[src/rtl/mem_arbiter.sv]
// Arbitrates the single line-wide memory port between the I-cache and D-cache.
// Round-robin per transaction, plus a write-back lock that keeps a victim write and its refill adjacent.
module mem_arbiter #(
  parameter int ADDR_W  = 28,
  parameter int LINE_W  = 128,
  parameter int LOCK_WB = 1,
  parameter int CNT_W   = 16
) (
  input  logic              clk,
  input  logic              proc_reset,
  input  logic              i_mem_read,
  input  logic              i_mem_write,
  input  logic [ADDR_W-1:0] i_mem_addr,
  input  logic [LINE_W-1:0] i_mem_wdata,
  output logic [LINE_W-1:0] i_mem_rdata,
  output logic              i_mem_ready,
  input  logic              d_mem_read,
  input  logic              d_mem_write,
  input  logic [ADDR_W-1:0] d_mem_addr,
  input  logic [LINE_W-1:0] d_mem_wdata,
  output logic [LINE_W-1:0] d_mem_rdata,
  output logic              d_mem_ready,
  output logic              mem_read,
  output logic              mem_write,
  output logic [ADDR_W-1:0] mem_addr,
  output logic [LINE_W-1:0] mem_wdata,
  input  logic [LINE_W-1:0] mem_rdata,
  input  logic              mem_ready,
  output logic [CNT_W-1:0]  grant_cnt_i,
  output logic [CNT_W-1:0]  grant_cnt_d,
  output logic [1:0]        o_dbg_state
);

  // Handshake: a cache holds read/write, addr and wdata level until it sees its one-cycle
  // ready pulse; dropping the request earlier aborts the transaction.
  typedef enum logic [1:0] {IDLE = 2'd0, BUSY_I = 2'd1, BUSY_D = 2'd2} state_t;
  typedef enum logic [1:0] {LOCK_NONE = 2'd0, LOCK_I = 2'd1, LOCK_D = 2'd2} lock_t;

  state_t           r_state, w_state_nxt;
  lock_t            r_lock, w_lock_nxt;
  logic             r_last_d, w_last_d_nxt;
  logic [CNT_W-1:0] r_cnt_i, r_cnt_d;
  logic             w_req_i, w_req_d, w_done_i, w_done_d;

  assign w_req_i = i_mem_read | i_mem_write;
  assign w_req_d = d_mem_read | d_mem_write;

  always_comb begin
    w_state_nxt  = r_state;
    w_lock_nxt   = r_lock;
    w_last_d_nxt = r_last_d;
    w_done_i     = 1'b0;
    w_done_d     = 1'b0;
    case (r_state)
      IDLE: begin
        // A lock survives exactly one IDLE cycle: used by its owner or dropped.
        w_lock_nxt = LOCK_NONE;
        if (r_lock == LOCK_I && w_req_i)             w_state_nxt = BUSY_I;
        else if (r_lock == LOCK_D && w_req_d)        w_state_nxt = BUSY_D;
        else if (w_req_i && (!w_req_d || r_last_d))  w_state_nxt = BUSY_I;
        else if (w_req_d)                            w_state_nxt = BUSY_D;
        if (w_state_nxt == BUSY_I)      w_last_d_nxt = 1'b0;
        else if (w_state_nxt == BUSY_D) w_last_d_nxt = 1'b1;
      end
      BUSY_I: begin
        if (mem_ready) begin
          w_state_nxt = IDLE;
          w_done_i    = 1'b1;
          if (LOCK_WB != 0 && i_mem_write) w_lock_nxt = LOCK_I;
        end else if (!w_req_i) begin
          w_state_nxt = IDLE;
        end
      end
      BUSY_D: begin
        if (mem_ready) begin
          w_state_nxt = IDLE;
          w_done_d    = 1'b1;
          if (LOCK_WB != 0 && d_mem_write) w_lock_nxt = LOCK_D;
        end else if (!w_req_d) begin
          w_state_nxt = IDLE;
        end
      end
      default: w_state_nxt = IDLE;
    endcase
  end

  always_ff @(posedge clk or posedge proc_reset) begin
    if (proc_reset) begin
      r_state  <= IDLE;
      r_lock   <= LOCK_NONE;
      r_last_d <= 1'b1;
      r_cnt_i  <= '0;
      r_cnt_d  <= '0;
    end else begin
      r_state  <= w_state_nxt;
      r_lock   <= w_lock_nxt;
      r_last_d <= w_last_d_nxt;
      if (w_done_i && r_cnt_i != '1) r_cnt_i <= r_cnt_i + 1'b1;
      if (w_done_d && r_cnt_d != '1) r_cnt_d <= r_cnt_d + 1'b1;
    end
  end

  // Write wins when a cache asserts read and write together.
  always_comb begin
    mem_read    = 1'b0;
    mem_write   = 1'b0;
    mem_addr    = '0;
    mem_wdata   = '0;
    i_mem_ready = 1'b0;
    d_mem_ready = 1'b0;
    case (r_state)
      BUSY_I: begin
        mem_write   = i_mem_write;
        mem_read    = i_mem_read & ~i_mem_write;
        mem_addr    = i_mem_addr;
        mem_wdata   = i_mem_wdata;
        i_mem_ready = mem_ready;
      end
      BUSY_D: begin
        mem_write   = d_mem_write;
        mem_read    = d_mem_read & ~d_mem_write;
        mem_addr    = d_mem_addr;
        mem_wdata   = d_mem_wdata;
        d_mem_ready = mem_ready;
      end
      default: ;
    endcase
  end

  assign i_mem_rdata = mem_rdata;
  assign d_mem_rdata = mem_rdata;
  assign grant_cnt_i = r_cnt_i;
  assign grant_cnt_d = r_cnt_d;
  assign o_dbg_state = r_state;

endmodule

[config.mk]
export PLATFORM = asap7
export DESIGN_NAME = mem_arbiter
export DESIGN_NICKNAME = d
export VERILOG_FILES = /design/src/rtl/mem_arbiter.sv
export SDC_FILE = /design/constraint.sdc
export NUM_CORES = 1
export LEC_CHECK = 0
export BUFFER_PORTS_ARGS = -buffer_cell BUFx2_ASAP7_75t_R
export CORE_AREA = 1 1 30 30.2
export CORNER = TC
export CTS_CLUSTER_SIZE = 16
export DETAILED_ROUTE_END_ITERATION = 7
export DIE_AREA = 0 0 31 31.2
export PLACE_DENSITY = 0.37
export REMOVE_ABC_BUFFERS = 1
export SYNTH_ARGS = -nofsm -noshare
export SYNTH_HDL_FRONTEND = slang
export SYNTH_SLANG_ARGS = --single-unit
export TNS_END_PERCENT = 30
[constraint.sdc]
# times in ps, capacitances in fF
create_clock -name clk -period 320 [get_ports clk]
set_input_delay 64 -clock clk [delete_from_list [all_inputs] [get_ports clk]]
set_output_delay 64 -clock clk [all_outputs]
set_load 5 [all_outputs]
==> results by group, run 1 <==
Outcome
  – Status: finished with violations
  – Violated checks: setup timing

Routing
  – Vias: roughly 9k
  – Post-route ant nets: 0
  – Number of DRC markers in iteration 0: ~120
  – Via density: just over 7
  – Drt pass-1 iters: 4
  – Total wire length: 8.34 mm
  – Drt wl/cell: 6.75 µm
  – Drt drc: 0

Setup path
  – Crit path max-delay family: buffers and inverters
  – Reg2reg setup slack: approximately 33 ps
  – Buf/Inv on CP: 4
  – WP data required: ~260 ps
  – Reg2reg path depth: 6
  – Worst Setup End Kind: output pin
  – CP Launch Point: o_dbg_state[0]
  – Critical path startpoint category: flop
  – Worst-path maximum fanout: 14
  – FF-to-FF Start: o_dbg_state[0]
  – Instance count on the critical path: 6
  – Worst Setup EP: mem_wdata[12]
  – Crit Path Category: reg2out
  – R2R Path End: grant_cnt_d[13]
  – Critical path cell sequence: BUFx3 > AND2x6 > BUFx12f > BUFx12f > AO22x1 > BUFx3
  – Critical Path AT: roughly 280 ps
  – CP peak stage delay: about 66 ps
  – Slowest library cell on the worst path: DFFASRHQNx1

Placement
  – Post-DP HPWL: 7.32 mm
  – Pre-CTS setup slack: -15.2 ps
  – Port Buffer Count: 512
  – Routability cong.: 0.643
  – DP Cell Count: roughly 1.2k

Global routing
  – Aggregate global routing overflow: 0
  – Largest net degree at the start of global routing: 55
  – Gr usage total: 0.0977
  – Number of global-route vias before repair: 7928
  – First-pass GRT wire length: roughly 9.8 mm

Pwr
  – Worst vdd ir: about 0.0028 V
  – Comb pwr share: 0.861
  – Clock power share: 0.062
  – PwrDens: 19000 nW/µm²
  – Overall power: between 2 and 2.5 mW
  – P_int: 1.10 mW
  – Net Sw Frac: 0.498
  – NetSw: ~1.1 mW
  – Power share of the sequential group: 0.077
  – Leakage power: approximately 110 nW

Finish
  – Layout cell share with drive strength beyond 1: 0.709
  – Register area: 14.0 µm²
  – Filler Cell Count: about 3.3k
  – Area Overhead vs Synth: 58.9%
  – Non-Filler Instances: 1235
  – Area of the multi-input gates: 36.2 µm²
  – Diode count: 0
  – Final #Nets: roughly 1.4k

Clock network
  – Clock sink count: 37
  – CTS Buf Count: 5
  – CTS tree: built
  – H-tree Lvls: 2
  – Clk pin slew, worst setup/hold paths: 18 ps
  – Later-pin clock latency in the skew report: 50 ps
  – Clock Path Buffers: 2
  – Root Driver: BUFx8
  – Hold_buf cts: 0

Synth
  – Synthesis warning total: 1
  – Top cells by area, synth: BUFx2 30%, AO22x1 28%, DFFASRHQNx1 19%
  – Synthesized cell area: 72.4 µm²
  – Synth cell count leaders: 294 x BUFx2, 156 x AO22x1, 44 x INVx1
  – Primary FF master, synth: DFFASRHQNx1
  – Ys async rst share: 1.00
  – FF+latch count, synth: 37
  – Post-Synthesis Cells: 658
  – Count leader, synth: BUFx2
  – Share of the synthesized area in the top cell type: 0.296
  – Synth area leader: BUFx2
  – Post-Syn Area per Cell: around 0.11 µm²
  – Post-synthesis sequential area ratio: 0.194
  – Synth cell types: 28

STA
  – RSZ-0062 raised after global routing: true
  – Final min period: 349 ps
  – Achievable Freq: 2.87 GHz
  – Total negative setup slack: -3344 ps
  – Final worst setup slack: -28.6 ps
  – Slew Viols, Final: 0
  – WHS: 35.2 ps
  – Setup Skew: roughly 3.2 ps
  – Final setup vio count: between 150 and 200
  – Normalized max-slew margin: 0.683
  – Crit share post-route: 1.09
  – Hold Vio Cnt, Final: 0
  – Worst Tran Pin Value: 102 ps

Floorplanning
  – Row cnt: approximately 110
  – Die area: 967 µm²
  – Die X: approximately 31 µm
  – Die height: about 31 µm
  – Core area: 836 µm²
  – IO Pins: 897
  – Initial core utilization: 0.0866

Job
  – MaxCap Viol Count: 0

Hold path
  – Worst hold path class: in2async
layout make-up:
type | instances | share of cell area
tie cells | 37 | 0.0141
repair buffers | 560 | 0.452
well taps | 268 | 0.0679
inverters | 44 | 0.0170
clock buffers | 8 | 0.0118
flip-flops and latches | 37 | 0.122
multi-input cells | 281 | 0.315
cells by family after synthesis:
logic type               share of synthesized area
buffers and inverters                        0.325
AO/OA/AOI/OAI                                0.327
AND/OR/NAND/NOR                             0.0987
flip-flops                                   0.194
XOR/XNOR                                    0.0536
adder cells (fa/ha/maj)                    0.00181
other                                     0.000604
what timing repair did:
item                       in CTS  in global routing
cloned                         10                  2
setup buffers                   8                  0
setup endpoints to repair     159                159
pin swaps                       3                  8
gates resized for setup       213                219
registers in the layout, indices dropped and copies added, names as in the netlist:
name and count:
grant_cnt_d 16, grant_cnt_i 16, o_dbg_state 2, r_last_d 1, r_lock 2
routing by layer:
layer  GRT usage  wire length, µm  vias up
M7       0.00265               28        -
M6         0.103              887       45
M5        0.0946             1440      230
M4         0.153             2440      748
M3        0.0931             1820     1124
M2         0.112             1720     4188
M1             -                -     2649
power groups by stage:
stage / Combinational, mW / Clock, mW / Sequential (mW)
floorplan: 0.842 / 0 / 0.181
global placement: 1.45 / 0 / 0.173
detailed placement: 1.44 / 0 / 0.173
CTS: 1.70 / 0.138 / 0.169
global route: 1.94 / 0.143 / 0.171
finish: 1.88 / 0.135 / 0.169
worst min-delay path by stage:
stage	slack (ps)	to	cells past startpoint
5_1_grt	37	grant_cnt_i[9]	2
2_1_floorplan	55	r_last_d	1
6_report	35	grant_cnt_i[9]	2
3_5_place_dp	58	r_last_d	1
3_3_place_gp	58	r_last_d	1
4_1_cts	35	grant_cnt_i[9]	2
cells in the final DEF (no fill, tap or decap), types with 10 or more instances in the layout:
master,count
OR3x1,16
AO22x2,75
BUFx2,365
OR4x1,16
BUFx6f,101
XNOR2x2,22
INVx1,43
BUFx3,75
AO21x1,10
BUFx12f,13
AO22x1,81
DFFASRHQNx1,37
TIEHIx1,37
per-stage QoR:
step | utilization | instance area [µm²]
floorplan | - | 52.4
CTS | 0.131 | 110
global route | 0.138 | 115
global placement | 0.120 | 100
detailed placement | 0.120 | 100
finish | 0.138 | 115
Power figures use the tool's default switching activity.
==> run 2: changes to the inputs <==
==> constraint.sdc (replaced) <==
# times in ps, capacitances in fF
create_clock -name clk -period 320 [get_ports clk]
set_input_delay 64 -clock clk [delete_from_list [all_inputs] [get_ports clk]]
set_output_delay 64 -clock clk [all_outputs]
set_load 2 [all_outputs]
==> results by group, run 2 (synthesis results as in run 1) <==
Floorplanning
  – Die height: 31.2 µm (unchanged)
  – Core area: 836 µm² (unchanged)
  – Initial core utilization: 0.0866 (unchanged)
  – Row cnt: 107 (unchanged)
  – Die area: 967 µm² (unchanged)
  – Die X: 31 µm (unchanged)
  – IO Pins: 897 (unchanged)

Finish
  – Layout cell share with drive strength beyond 1: 0.720 (+0.0108)
  – Highest-count cells in the layout ignoring fill and taps: 406 x BUFx2, 86 x AO22x2, 81 x BUFx6f, 70 x AO22x1, 60 x BUFx3
  – Filler Cell Count: 3406 (+2.2%)
  – Commonest non-fill, non-tap cell in the layout: BUFx2
  – Diode count: 0 (unchanged)
  – Final Util: 0.137 (-0.000906)
  – Final #Nets: 1418 (+0.35%)
  – Area Overhead vs Synth: 57.9%

Global routing
  – M4 GRT Util: 0.159 (+0.00585)
  – Largest net degree at the start of global routing: 63 (+15%)
  – Number of global-route vias before repair: 7886 (-0.53%)
  – GR peak layer: M4
  – First-pass GRT wire length: 9.94 mm (+1.2%)
  – Routing usage on M2: 0.111 (-0.000543)
  – M3 usage: 0.0971 (+0.00402)
  – Gr usage total: 0.0992 (+0.00149)
  – Aggregate global routing overflow: 0 (unchanged)

Setup path
  – Critical Path AT: 281 ps (-3 ps)
  – Crit Path Category: reg2out
  – Critical path startpoint category: flop
  – Worst Setup End Kind: output pin
  – Worst-path maximum fanout: 15 (+1)
  – WP data required: 256 ps (about the same)

Pwr
  – PwrDens: 16000 nW/µm² (-16%)
  – Leakage power: 111 nW (-1.9%)
  – Worst vdd ir: 0.00236 V (-17%)

STA
  – Normalized max-slew margin: 0.657 (-0.0255)
  – Hold Vio Cnt, Final: 0 (unchanged)
  – Worst Tran Pin Value: 110 ps (+8.17 ps)
  – WHS: 36.7 ps (+1.51 ps)
  – Total negative setup slack: -3174 ps (+169 ps)
  – Achievable Freq: 2.90 GHz (+0.92%)
  – RSZ-0062 raised after global routing: true
  – Final worst setup slack: -25.4 ps (+3.18 ps)
  – Final min period: 345 ps (-3.18 ps)
  – Crit share post-route: 1.08 (-0.00993)
  – Setup Skew: 3.28 ps (+0.101 ps)
  – Final setup vio count: 158 (+0.64%)
  – Slew Viols, Final: 0 (unchanged)

Clock network
  – Hold_buf cts: 0 (unchanged)
  – Clock sink count: 37 (unchanged)
  – CTS Buf Count: 5 (unchanged)
  – Clock Path Buffers: 2 (unchanged)
  – Clk pin slew, worst setup/hold paths: 18 ps (about the same)
  – CTS tree: built
  – Root Driver: BUFx8
  – Later-pin clock latency in the skew report: 50 ps (about the same)
  – H-tree Lvls: 2 (unchanged)

Routing
  – Number of DRC markers in iteration 0: 124 (unchanged)
  – Drt pass-1 iters: 4 (unchanged)
  – Total wire length: 8.55 mm (+2.5%)
  – Drt wl/cell: 6.90 µm (+2.1%)
  – Via density: 7.17 (-1.4%)
  – Drt drc: 0 (unchanged)
  – Vias: 8895 (-0.99%)
  – Post-route ant nets: 0 (unchanged)

Job
  – MaxCap Viol Count: 0 (unchanged)

Hold path
  – Worst hold path class: in2async

Outcome
  – Status: finished with violations
  – Violated checks: setup timing

Placement
  – Port Buffer Count: 512 (unchanged)
  – Routability cong.: 0.637 (-0.90%)
  – Post-DP HPWL: 7.45 mm (+1.8%)
run 2: power by group:
group	leakage, nW	total, mW	internal (mW)	switching (mW)
Combinational	103	1.54	0.841	0.694
Sequential	6.27	0.170	0.147	0.0230
Clock	1.61	0.121	0.0664	0.0550
run 2: layout make-up:
class,count,area [µm²],area share
clock buffers,6,1.05,0.00919
repair buffers,565,51.4,0.450
well taps,268,7.81,0.0684
inverters,44,1.92,0.0168
tie cells,37,1.62,0.0142
flip-flops and latches,37,14.0,0.123
multi-input cells,281,36.2,0.317
clock inverters,2,0.160,0.00140
run 2: per-layer routing:
metal	wire, µm	share of wire
M2	1770	0.21
M6	875	0.10
M4	2490	0.29
M5	1470	0.17
M7	16	0.0019
M3	1930	0.23
run 2: path summary, 6_finish.rpt:
kind / start / end / depth (start not counted) / slack, ps
worst max-delay path: o_dbg_state[0] / mem_wdata[37] / 6 / -25
worst min-delay path: proc_reset / grant_cnt_i[7] / 2 / 37
worst max register to register: grant_cnt_i[7] / grant_cnt_i[13] / 4 / 32
worst min register to register: r_last_d / r_last_d / 1 / 59
max in group asynchronous: proc_reset / grant_cnt_d[3] / 3 / 201
min in group clk: i_mem_write / r_lock[1] / 3 / 50
run 2: critical path, stage by stage (launching register included):
cell	delay, ps
DFFASRHQNx1	66
BUFx3	26
AND2x6	28
BUFx12f	26
BUFx12f	22
AO22x2	31
BUFx6f	20
run 2: per-stage QoR:
step           cell area [µm²]  cells  power [mW]  setup WS [ps]
3_3_place_gp               100   1203        1.29          -21.8
6_report                   114   1240        1.83          -25.4
2_1_floorplan             52.4    399       0.715           -105
3_5_place_dp               100   1203        1.29          -21.8
5_1_grt                    114   1240        1.90          -36.5
4_1_cts                    106   1223        1.58          -22.5
run 2: timing repair:
item	4_1_cts	5_1_grt
gates cloned	4	10
setup endpoints to repair	146	159
resized for setup	130	200
setup buffers	9	7
pin swaps	11	28
==> run 3: changes to the inputs <==
CELL_PAD_IN_SITES_DETAIL_PLACEMENT = 2   (was default)
CELL_PAD_IN_SITES_GLOBAL_PLACEMENT = 2   (was default)
PLACE_DENSITY = 0.61   (was 0.37)
==> results by group, run 3 (synthesis results as in run 1) <==
Placement
  – Post-DP HPWL: 7.87 mm (+5.6%)
  – Post-DP Area: 101 µm² (+0.79%)
  – Routability cong.: 0.661 (+3.6%)
  – DP Cell Count: 1206 (+0.25%)
  – Port Buffer Count: 512 (unchanged)

STA
  – Crit share post-route: 1.09 (+0.00967)
  – Normalized max-slew margin: 0.516 (-0.141)
  – Total negative setup slack: -2497 ps (+678 ps)
  – Worst Tran Pin Value: 155 ps (+45.2 ps)
  – Final min period: 349 ps (+3.10 ps)
  – Slew Viols, Final: 0 (unchanged)
  – Achievable Freq: 2.87 GHz (-0.89%)
  – RSZ-0062 raised after global routing: true
  – Final worst setup slack: -28.5 ps (-3.10 ps)
  – Final setup vio count: 157 (-0.63%)
  – Hold Vio Cnt, Final: 0 (unchanged)
  – Setup Skew: 4.00 ps (+0.720 ps)

Global routing
  – Gr usage total: 0.103 (+0.00427)
  – M3 usage: 0.112 (+0.0145)
  – First-pass GRT wire length: 10.4 mm (+4.2%)
  – Number of global-route vias before repair: 8105 (+2.8%)
  – M4 GRT Util: 0.160 (+0.00174)
  – Aggregate global routing overflow: 0 (unchanged)
  – GR peak layer: M4
  – Largest net degree at the start of global routing: 51 (-19%)
  – Routing usage on M2: 0.115 (+0.00412)

Job
  – MaxCap Viol Count: 0 (unchanged)

Outcome
  – Status: finished with violations
  – Violated checks: setup timing

Pwr
  – Net Sw Frac: 0.424 (+0.00128)
  – Comb pwr share: 0.846 (+0.006)
  – P_int: 1.08 mW (+2.0%)
  – Leakage power: 113 nW (+2.2%)
  – Power share of the sequential group: 0.091 (-0.002)
  – PwrDens: 16300 nW/µm² (+1.7%)
  – Worst vdd ir: 0.00271 V (+15%)
  – NetSw: 0.792 mW (+2.5%)
  – Overall power: 1.87 mW (+2.2%)
  – Clock power share: 0.062 (-0.004)

Setup path
  – Critical path startpoint category: flop
  – WP data required: 256 ps (about the same)
  – Crit Path Category: reg2out
  – Worst-path maximum fanout: 34 (+19)
  – Critical Path AT: 285 ps (+3 ps)
  – Worst Setup End Kind: output pin
  – Reg2reg setup slack: 27 ps (-5 ps)

Routing
  – Via density: 7.16 (-0.15%)
  – Vias: 8839 (-0.63%)
  – Number of DRC markers in iteration 0: 114 (-8.1%)
  – Drt wl/cell: 7.24 µm (+5.0%)
  – Post-route ant nets: 0 (unchanged)
  – Drt drc: 0 (unchanged)
  – Total wire length: 8.93 mm (+4.5%)
  – Drt pass-1 iters: 4 (unchanged)

Clock network
  – Later-pin clock latency in the skew report: 51 ps (about the same)
  – CTS tree: built
  – Clk pin slew, worst setup/hold paths: 21 ps (+3 ps)
  – Root Driver: BUFx8
  – H-tree Lvls: 2 (unchanged)
  – CTS Buf Count: 5 (unchanged)
  – Clock sink count: 37 (unchanged)
  – Clock Path Buffers: 2 (unchanged)
  – Hold_buf cts: 0 (unchanged)

Finish
  – Final Instance Area: 115 µm² (+0.55%)
  – Non-Filler Instances: 1234 (-0.48%)
  – Filler Cell Count: 3702 (+8.7%)
  – Final Util: 0.137 (+0.000750)
  – Area Overhead vs Synth: 58.8%
  – Layout cell share with drive strength beyond 1: 0.744 (+0.0241)
  – Highest-count cells in the layout ignoring fill and taps: 387 x BUFx2, 109 x AO22x2, 80 x BUFx6f, 73 x BUFx3, 47 x AO22x1
  – Diode count: 0 (unchanged)
  – Commonest non-fill, non-tap cell in the layout: BUFx2
  – Final #Nets: 1412 (-0.42%)

Floorplanning
  – IO Pins: 897 (unchanged)
  – Die height: 31.2 µm (unchanged)
  – Die area: 967 µm² (unchanged)
  – Die X: 31 µm (unchanged)
  – Core area: 836 µm² (unchanged)
  – Initial core utilization: 0.0866 (unchanged)
  – Row cnt: 107 (unchanged)

Hold path
  – Worst hold path class: in2async
[run 3: what timing repair did]
| item | in CTS | in global routing |
|---|---|---|
| gates cloned | 4 | 5 |
| setup buffers | 6 | 5 |
| gates resized for setup | 273 | 84 |
| setup endpoints to repair | 157 | 159 |
| pin swaps | 87 | 35 |
[run 3: path summary, 6_finish.rpt]
path | depth (start not counted) | start | end
max | 6 | o_dbg_state[1] | mem_wdata[8]
min in group clk | 3 | i_mem_write | r_lock[1]
max in group asynchronous | 3 | proc_reset | r_last_d
min | 3 | proc_reset | grant_cnt_i[6]
min reg2reg | 1 | r_last_d | r_last_d
max reg2reg | 6 | o_dbg_state[1] | grant_cnt_i[13]
[run 3: worst max-delay path, cell delays in order, from the launching register on]
cell and delay [ps]:
DFFASRHQNx1 65, BUFx3 26, INVx3 8, AND2x6 29, BUFx12f 22, AO22x1 37, BUFx2 25
[run 3: cell type report]
type | count | area, µm² | share of cell area
Tie cell | 37 | 1.62 | 0.0141
Sequential cell | 37 | 14.0 | 0.122
Inverter | 44 | 1.95 | 0.0170
Clock inverter | 3 | 0.262 | 0.00228
Clock buffer | 5 | 0.875 | 0.00761
Timing Repair Buffer | 559 | 51.7 | 0.450
Multi-Input combinational cell | 281 | 36.7 | 0.319
Tap cell | 268 | 7.81 | 0.0680
[run 3: metal layers]
| metal | up-vias | wire [µm] |
|---|---|---|
| M1 | 2648 | - |
| M2 | 4115 | 1910 |
| M3 | 1061 | 2180 |
| M4 | 763 | 2470 |
| M5 | 222 | 1420 |
| M6 | 30 | 897 |
| M7 | - | 39 |
[run 3: metrics by stage]
stage	setup slack (ps)	hold WS, ps
after global routing	-41.4	46.6
after global placement	-8.85	58.3
after floorplan	-105	55.2
after detailed placement	-9.66	58.1
final	-28.5	41.2
after CTS	-21.2	47.6
[run 3: power groups by stage]
stage	clock network (mW)	registers, mW	logic (mW)
2_1_floorplan	0	0.181	0.535
3_3_place_gp	0	0.174	1.15
3_5_place_dp	0	0.174	1.15
4_1_cts	0.120	0.171	1.45
5_1_grt	0.124	0.173	1.66
6_report	0.116	0.171	1.58
